[src/rtl/game_pkg.sv]
// Shared game-state definitions for the VGA game.
// The menu controller, the renderer and the play logic all use this package.
//   STATE_W      : width of the game-state bus
//   game_state_e : fixed state encoding MENU/PLAY/PAUSE/OVER
//   clog2_min1   : ceil(log2(v)) with a floor of 1 bit, used for counter widths
package game_pkg;

    localparam int STATE_W = 2;

    typedef enum logic [STATE_W-1:0] {
        MENU  = 2'b00,
        PLAY  = 2'b01,
        PAUSE = 2'b10,
        OVER  = 2'b11
    } game_state_e;

    function automatic int clog2_min1(input int v);
        return (v > 1) ? $clog2(v) : 1;
    endfunction

endpackage

[src/rtl/btn_edge.sv]
// One-bit rising-edge detector for an already synchronised button level.
//   clk  : system clock
//   rstn : asynchronous active-low reset
//   btn  : button level
//   evt  : high in the cycle where btn is high and was low on the previous edge
// prev resets to 1. A button held through reset therefore produces no event
// until it has been released and pressed again.
module btn_edge (
    input  logic clk,
    input  logic rstn,
    input  logic btn,
    output logic evt
);

    logic r_prev;

    always_ff @(posedge clk or negedge rstn) begin
        if (!rstn) begin
            r_prev <= 1'b1;
        end else begin
            r_prev <= btn;
        end
    end

    assign evt = btn & ~r_prev;

endmodule

[src/rtl/menu_ctrl.sv]
// Top-level game-state controller: menu cursor, game start, pause and
// game-over sequencing.
//   clk, rstn        : system clock, asynchronous active-low reset
//   btn_up/btn_down  : move the menu cursor (levels)
//   btn_sel          : select / confirm / quit (level)
//   btn_pause        : pause toggle (level)
//   game_over        : from play logic; only looked at in PLAY
//   state            : current game state (game_pkg encoding)
//   sel_idx          : menu cursor position
//   mode             : menu entry latched at game start
//   start_pulse      : one-cycle pulse on every MENU->PLAY transition
// All outputs come straight from registers.
//
// state | meaning
// MENU  | cursor moves with up/down, sel starts a game
// PLAY  | game running; game_over ends it, pause suspends it
// PAUSE | suspended; pause resumes, sel quits to the menu
// OVER  | game-over screen; sel returns to the menu once the guard expires
module menu_ctrl
    import game_pkg::*;
#(
    parameter int NUM_ITEMS = 4,
    parameter int IDX_W     = (NUM_ITEMS > 1) ? $clog2(NUM_ITEMS) : 1,
    parameter int GUARD_CYC = 50_000_000
) (
    input  logic               clk,
    input  logic               rstn,
    input  logic               btn_up,
    input  logic               btn_down,
    input  logic               btn_sel,
    input  logic               btn_pause,
    input  logic               game_over,
    output logic [STATE_W-1:0] state,
    output logic [IDX_W-1:0]   sel_idx,
    output logic [IDX_W-1:0]   mode,
    output logic               start_pulse
);

    localparam int               GW         = clog2_min1(GUARD_CYC + 1);
    localparam logic [IDX_W-1:0] LAST_IDX   = IDX_W'(NUM_ITEMS - 1);
    localparam logic [GW-1:0]    GUARD_LOAD = GW'(GUARD_CYC);

    logic w_evt_up;
    logic w_evt_down;
    logic w_evt_sel;
    logic w_evt_pause;

    btn_edge u_edge_up    (.clk(clk), .rstn(rstn), .btn(btn_up),    .evt(w_evt_up));
    btn_edge u_edge_down  (.clk(clk), .rstn(rstn), .btn(btn_down),  .evt(w_evt_down));
    btn_edge u_edge_sel   (.clk(clk), .rstn(rstn), .btn(btn_sel),   .evt(w_evt_sel));
    btn_edge u_edge_pause (.clk(clk), .rstn(rstn), .btn(btn_pause), .evt(w_evt_pause));

    game_state_e      r_state;
    logic [IDX_W-1:0] r_sel_idx;
    logic [IDX_W-1:0] r_mode;
    logic             r_start;
    logic [GW-1:0]    r_guard;

    game_state_e      w_state_nxt;
    logic [IDX_W-1:0] w_sel_nxt;
    logic [IDX_W-1:0] w_mode_nxt;
    logic             w_start_nxt;
    logic [GW-1:0]    w_guard_nxt;

    always_ff @(posedge clk or negedge rstn) begin
        if (!rstn) begin
            r_state   <= MENU;
            r_sel_idx <= '0;
            r_mode    <= '0;
            r_start   <= 1'b0;
            r_guard   <= '0;
        end else begin
            r_state   <= w_state_nxt;
            r_sel_idx <= w_sel_nxt;
            r_mode    <= w_mode_nxt;
            r_start   <= w_start_nxt;
            r_guard   <= w_guard_nxt;
        end
    end

    always_comb begin
        w_state_nxt = r_state;
        w_sel_nxt   = r_sel_idx;
        w_mode_nxt  = r_mode;
        w_start_nxt = 1'b0;
        w_guard_nxt = r_guard;

        case (r_state)
            MENU: begin
                // sel wins over a same-cycle cursor move, so the un-moved
                // cursor is what gets latched as the mode.
                if (w_evt_sel) begin
                    w_state_nxt = PLAY;
                    w_mode_nxt  = r_sel_idx;
                    w_start_nxt = 1'b1;
                end else if (w_evt_up && !w_evt_down) begin
                    w_sel_nxt = (r_sel_idx == '0) ? LAST_IDX : r_sel_idx - IDX_W'(1);
                end else if (w_evt_down && !w_evt_up) begin
                    w_sel_nxt = (r_sel_idx == LAST_IDX) ? '0 : r_sel_idx + IDX_W'(1);
                end
            end
            PLAY: begin
                if (game_over) begin
                    w_state_nxt = OVER;
                    w_guard_nxt = GUARD_LOAD;
                end else if (w_evt_pause) begin
                    w_state_nxt = PAUSE;
                end
            end
            PAUSE: begin
                if (w_evt_pause) begin
                    w_state_nxt = PLAY;
                end else if (w_evt_sel) begin
                    w_state_nxt = MENU;
                end
            end
            OVER: begin
                // The counter is sampled before it decrements, so a sel is
                // first accepted GUARD_CYC+1 edges after entering OVER.
                if (r_guard != '0) begin
                    w_guard_nxt = r_guard - GW'(1);
                end else if (w_evt_sel) begin
                    w_state_nxt = MENU;
                end
            end
            default: begin
                w_state_nxt = MENU;
            end
        endcase
    end

    assign state       = r_state;
    assign sel_idx     = r_sel_idx;
    assign mode        = r_mode;
    assign start_pulse = r_start;

endmodule

[config.mk]
export PLATFORM = ihp-sg13g2
export DESIGN_NAME = menu_ctrl
export DESIGN_NICKNAME = d
export VERILOG_FILES = /design/src/rtl/game_pkg.sv /design/src/rtl/btn_edge.sv /design/src/rtl/menu_ctrl.sv
export SDC_FILE = /design/constraint.sdc
export NUM_CORES = 1
export LEC_CHECK = 0
export ABC_AREA = 1
export BUFFER_PORTS_ARGS = -buffer_cell sg13g2_buf_2
export CORE_UTILIZATION = 50
export DETAILED_ROUTE_END_ITERATION = 10
export PLACE_DENSITY = 0.73
export SLEW_MARGIN = 20
export SYNTH_ARGS = -nofsm -noshare
export SYNTH_HDL_FRONTEND = slang
export SYNTH_HIERARCHICAL = 1
export SYNTH_SLANG_ARGS = --single-unit
[constraint.sdc]
create_clock -name clk -period 3.4 [get_ports clk]
set_clock_uncertainty 0.1 [all_clocks]
set_input_delay 0.51 -clock clk [delete_from_list [all_inputs] [get_ports clk]]
set_output_delay 0.51 -clock clk [all_outputs]
set_load 0.05 [all_outputs]
== Yosys cells after proc, flatten, opt, wreduce, memory -nomap -nowiden ==
Index checks and enable logic that the tools add are counted.

* Output and inout port bits: 7
* Bits of input ports: 7
* Register bits after elaboration: 37

* Bitwise logic cells: 9
* Add/subtract/negate cells: 3
* Equal/unequal tests: 9
* Reductions and logical operators: 13
* Muxes and demuxes: 16

{| class="wikitable"
|+ Operators by type and width
! kind !! count
|-
| 2-to-1 mux 26 bit || 2
|-
| one-hot mux 26 bit (2 select lines) || 1
|-
| nonzero test 26 bit || 1
|-
| subtractor 26 x 1 -> 26 bit (second input constant) || 1
|-
| 2-to-1 mux 2 bit || 10
|-
| AND reduction 3 bit || 3
|-
| one-hot mux 2 bit (4 select lines) || 1
|-
| equality test 2 bit (second input constant) || 3
|-
| != test 2 bit (second input constant) || 3
|-
| NOT 1 bit || 5
|-
| bitwise AND 1 bit || 4
|-
| logical NOT 2 bit || 2
|-
| nonzero test 2 bit || 2
|-
| != test 3 x 2 -> 1 bit (second input constant) || 1
|-
| adder 2 x 1 -> 2 bit (second input constant) || 1
|-
| equality test 2 x 1 -> 1 bit (second input constant) || 1
|-
| logical AND 1 bit || 2
|-
| logical NOT 1 bit || 2
|-
| 2-to-1 mux 1 bit || 2
|-
| != test 2 x 1 -> 1 bit (second input constant) || 1
|-
| AND reduction 2 bit || 1
|-
| subtractor 2 x 1 -> 2 bit (second input constant) || 1
|}

== Depth between registers and ports, before layout ==
Gate-level depths: netlist (run 1).

* Depth after elaboration: 6
* Mapped depth: 11

== Hierarchy ==
The synthesis (run 1) kept the hierarchy.

{| class="wikitable"
|+ By module, submodules not included
! module !! seq. area each (um2) !! area each (um2) !! cells an instance !! instances
|-
| menu_ctrl || 1,616.6 || 3,373.0 || 245 || 1
|-
| btn_edge || 49.0 || 72.6 || 4 || 4
|}

== Least setup slack after synthesis (run 1) ==
No wires, ideal clock.

* Path type: register to register
* From: register r_guard[1]
* To: register r_guard[18]
* Period minus slack after synthesis: 1.720 ns
* Data arrival time: 1.501 ns
* Buffers on the path: 1
* Library setup time: 0.119 ns
* Path slack: 1.680 ns
* Stages on the path, launching flop included: 12
* Data required time: 3.181 ns
* Cell sequence: dfrbpq_1 nor2_2 nand4_1 nor3_2 nand4_1 nor3_2 nand3_1 nand2_2 nand2_2 buf_4 nand2_1 nand2_1

* Word-level cells in the longest chain between the ends: 3
* Elaborated cells on any way between the ends: 6

{| class="wikitable"
|+ RTL lines
! item !! line !! source
|-
| from (decl) || menu_ctrl.sv:57 || <nowiki>logic [GW-1:0] r_guard;</nowiki>
|-
| from (signal assigned) || menu_ctrl.sv:77 || <nowiki>r_guard <= w_guard_nxt;</nowiki>
|-
| subtractor 26 x 1 -> 26 bit or nonzero test 26 bit (tied branches) || menu_ctrl.sv:121, menu_ctrl.sv:120 ||
|-
| 2-to-1 mux 26 bit or != test 2 bit (tied branches) || n/a ||
|-
| one-hot mux 26 bit (2 select lines) or AND reduction 3 bit (tied branches) || n/a ||
|}

Several ways; a longest one is shown, not always the timed one. The select of a mux whose other input is x is not followed.
A chain may end at the register's enable or synchronous reset.

== Worst setup path in the final report (run 1) ==
* From: register r_guard[0]
* To: register r_guard[17]

The elaborated chain is that of the path after synthesis.

==> results of run 1 <==
-- registers in the layout (all words and copies together) (netlist names) --
register and cells:
mode 2, r_guard 26, sel_idx 2, start_pulse 1, state 2, u_edge_down/r_prev 1
u_edge_pause/r_prev 1, u_edge_sel/r_prev 1, u_edge_up/r_prev 1
-- power breakdown --
part | internal, µW | switching, µW | total, µW
clock | 99.5 | 98.6 | 198
combinational | 130 | 149 | 279
sequential | 775 | 80.6 | 855
total | 1000 | 328 | 1330
-- area by class of cell --
type / instances / area [µm²]
fill: 410 / 3100
sequential: 37 / 1810
multi-input combinational: 183 / 1590
timing repair buffer: 27 / 220
inverter: 35 / 198
clock buffer: 9 / 131
clock inverter: 3 / 16.3
-- cells in the mapped netlist, drive strengths merged, types with 2 or more instances --
cell type	instances	share of area (%)
buf	6	1.6
a21oi	21	5.2
inv	35	5.4
dfrbpq	37	49
nand4	2	0.59
o21ai	3	0.74
nand2	69	14
nand3	30	7.4
nor4	2	0.59
nand2b	5	1.2
nor3	5	1.6
nand3b	2	0.69
nor2b	11	2.7
xnor2	3	1.2
nor2	27	6.0
-- per-stage QoR --
stage	instances	setup slack [ps]	utilization (%)	total power, µW
after floorplan	261	1680	-	1070
after global placement	282	1320	54.1	1130
after detailed placement	282	1210	54.1	1140
after CTS	294	1190	56.2	1340
after global routing	294	970	56.2	1410
final	294	1220	56.2	1330
-- worst paths after layout --
kind / slack, ps / end / start
max: 1220 / r_guard[17] / r_guard[0]
min: 190 / sel_idx[1] / sel_idx[1]
max reg2reg: 1220 / r_guard[17] / r_guard[0]
min reg2reg: 190 / sel_idx[1] / sel_idx[1]
max in group asynchronous: 2260 / r_guard[13] / rstn
min in group asynchronous: 390 / r_guard[2] / rstn
-- cells by family after synthesis --
kind of cell              share of synthesized area, %
and+or+nand+nor                                   35.5
buffers and inverters                             7.03
xor gates and xnor gates                          1.58
muxes                                            0.495
AOI/OAI and AO/OA                                 5.94
DFF                                               49.5
-- per-layer routing --
layer   GRT usage [%]  vias up  part of all wire (%)
Metal1              -      920                     -
Metal2           14.9      715                    53
Metal3           9.03       28                    43
Metal4         0.0328        0                   3.2
Metal5              0        -                     0
==> reports/metrics.yaml, run 1 <==
outcome: "finished, final reports clean"
grt_pass1_vias: 1721
fin_area_mm2: 0.00397
yosysUniqueCellTypes: 24
hp-class: "reg -> reg"
numClockSinks: 37
cp_top_family: "simple AND/OR/NAND/NOR gates"
place_area_mm2: 0.00382
whs_path_depth: 1
gp_congestion: 0.455
ctsHoldBuffers: 0
critical_path.startpoint_type: "register"
end_kind: "register"
drv_fanout: 0
grt_pass1_wl_um: 9380
cts_root_buffer: "buf_4"
start_util_pct: 51.8
setup_viol: 0
rr_worst_depth: 12
ir_drop_mv: 2.35
syn_inst: 261
synth_seq_cells: 37
dp_hpwl_um: 4060
drv_cap: 0
fin_setup_tns_ps: 0
layout_min_cycle_time_ps: 2180
cp.arrival_ps: 2200
crit_type: "reg -> reg"
worstMarginPinSlew_ps: 384
avgSynthCellArea_um2: 14.0
synth_ff_type: "dfrbpq_1"
ios: 14
synth_nets: 268
num_rows: 22
core_mm2: 0.00707
cts_tree: "done"
cts_buffers: 9
finalHoldViolations: 0
post-cts-setup-buffers: 0
layout_common_cells: "63 x nand2_1, 37 x dfrbpq_1, 34 x inv_1, 30 x nand3_1, 21 x a21oi_1"
final_max_slew_viol_count: 0
drc: 0
gr-usage-all-layers_pct: 5.83
nNetsFinal: 300
cp_cell_sequence: "nor2_2 > nand4_1 > nor3_2 > nand4_1 > nor3_2 > nand3_1 > nand2_2 > nand2_2 > buf_1 > buf_1 > nor2_1 > nor2b_1"
worst-path-stages: 12
fmax_mhz: 458
fin_crit_sh_pct: 64.3
grt_max_degree: 9
netlist_area_mm2: 0.00366
metal3_length_um: 2320
antenna_found_initial: 0
rsz0062_at_grt: "no"
ys_warn_count: 7
metal2_length_um: 2870
crit_buf_inv: 2
h-tree-depth: 3
layout_commonest_cell: "nand2_1"
grt.overflow.total: 0
p_per_area_mw_per_mm2: 336
vias_per_cell: 5.66
dr_wl_metal4_um: 173
n_tap_cell: 0
n_antenna_cell: 0
placement.io_buffers: 13
maxSlewHeadroom_pct: 84.7
ant_nets: 0
drt_first_pass_iters: 4
p_leak_uw: 0.209
die_h_um: 121
slowest_stage: "nand4_1"
holdWs_ps: 194
insertion_delay_ps: 220
crit_required_ps: 3410
post_drt_wl_per_cell_um: 18.2
ctsResizeCount: 0
critPathMaxFanout: 8
clkSlewWorstSetupHoldPaths_ps: 40
wl_um: 5360
cts_buffer_depth: 2
drt-initial-drc-count: 106
die_area_mm2: 0.0145
max_stage_delay_ps: 320
synth_seq_area_share_pct: 49.5
vias: 1663
areaGrowthSynthToFinish_pct: 8.37
drive_above_1_share_pct: 13.9
die_w_um: 121
Power figures use the tool's default switching activity.
==> run 2, diff against run 1 <==
Settings changed: PLACE_DENSITY 0.73 to 0.75.
Clock period 3.4 ns to 2 ns, I/O delays scaled along.
==> reports/metrics.yaml, run 2 (synthesis results as in run 1) <==
h-tree-depth: 3
rsz0062_at_grt: "no"
placement.io_buffers: 13
core_mm2: 0.00707
end_kind: "register"
fin_crit_sh_pct: 90.4
drive_above_1_share_pct: 14.3
max_stage_delay_ps: 230
layout_commonest_cell: "nand2_1"
metal3_length_um: 2240
fin_setup_tns_ps: 0
maxSlewHeadroom_pct: 89.9
layout_common_cells: "63 x nand2_1, 37 x dfrbpq_1, 34 x inv_1, 30 x nand3_1, 21 x a21oi_1"
start_util_pct: 51.8
critical_path.startpoint_type: "register"
ir_drop_mv: 3.61
ios: 14
die_area_mm2: 0.0145
numClockSinks: 37
n_antenna_cell: 0
crit_type: "reg -> reg"
hp-class: "in -> reg"
place_area_mm2: 0.00386
crit_required_ps: 2000
areaGrowthSynthToFinish_pct: 10.1
fin_area_mm2: 0.00403
drv_fanout: 0
grt_pass1_wl_um: 9350
cts_root_buffer: "buf_4"
top_register: "r_guard"
cp_cell_sequence: "nor2_2 > nand4_1 > buf_2 > nor3_2 > nand4_1 > nor3_2 > nand3_1 > nand2_2 > nand2_2 > buf_1 > nand2_1 > nand2_1"
cts_buffer_depth: 2
p_per_area_mw_per_mm2: 564
fmax_mhz: 553
grt_pass1_vias: 1716
dr_wl_metal4_um: 95
dp_hpwl_um: 4240
drt_first_pass_iters: 4
finalHoldViolations: 0
insertion_delay_ps: 220
final_max_slew_viol_count: 0
grt.overflow.total: 0
largest_reg_flops: 26
die_w_um: 121
drc: 0
drv_cap: 0
num_rows: 22
grt_max_degree: 9
cts_tree: "done"
clkSlewWorstSetupHoldPaths_ps: 40
outcome: "finished, final reports clean"
wl_um: 5460
critPathMaxFanout: 8
ant_nets: 0
n_tap_cell: 0
setup_viol: 0
post_drt_wl_per_cell_um: 18.1
cts_buffers: 9
holdWs_ps: 93.4
slowest_stage: "dfrbpq_1"
p_leak_uw: 0.209
nNetsFinal: 307
layout_min_cycle_time_ps: 1810
drt-initial-drc-count: 73
gp_congestion: 0.455
crit_buf_inv: 2
metal2_length_um: 3120
worstMarginPinSlew_ps: 254
die_h_um: 121
antenna_found_initial: 0
vias_per_cell: 5.49
ctsHoldBuffers: 0
cp.arrival_ps: 1810
vias: 1651
gr-usage-all-layers_pct: 5.75
cp_top_family: "simple AND/OR/NAND/NOR gates"
## run 2: changes by cell type in the layout (fill, tap and decap cells not counted), sizes merged
cell / delta
buf: +7
## run 2: cell type report
class | instances | area, µm²
fillers | 388 | 3030
repair buffers | 34 | 272
inverters | 35 | 198
clock inverters | 3 | 16.3
clock buffers | 9 | 131
flip-flops and latches | 37 | 1810
multi-input cells | 183 | 1600
## run 2: per-stage QoR
step	power, µW	setup slack, ps	util, %	instances
final	2270	192	57.1	301
after global routing	2410	34.9	57.1	301
after floorplan	1810	280	-	261
after global placement	1930	289	54.6	287
after CTS	2280	162	56.7	299
after detailed placement	1950	170	54.6	287
## run 2: layer usage
metal | GRT usage (%) | share of wire, %
Metal4 | 0 | 1.7
Metal3 | 8.75 | 41
Metal5 | 0 | 0
Metal2 | 15.0 | 57
## run 2: power by group
group	switching, µW	internal, µW
Clock	162	169
Sequential	143	1320
Combinational	257	225
Total	562	1710
## run 2: what timing repair did
action | CTS | global route
endpoints found under the setup margin | 0 | 19
setup buffers | 0 | 2
hold endpoints to repair | 0 | 0
gates resized for setup | 0 | 1
## run 2: worst paths after layout
kind / startpoint / end / slack (ps) / depth (start not counted)
worst max-delay path: r_guard[0] / r_guard[8] / 190 / 12
worst min-delay path: btn_down / u_edge_down/r_prev / 90 / 2
worst max register to register: r_guard[0] / r_guard[8] / 190 / 12
worst min register to register: sel_idx[1] / sel_idx[1] / 190 / 1
max in group asynchronous: rstn / r_guard[7] / 1100 / 3
min in group asynchronous: rstn / u_edge_pause/r_prev / 200 / 1
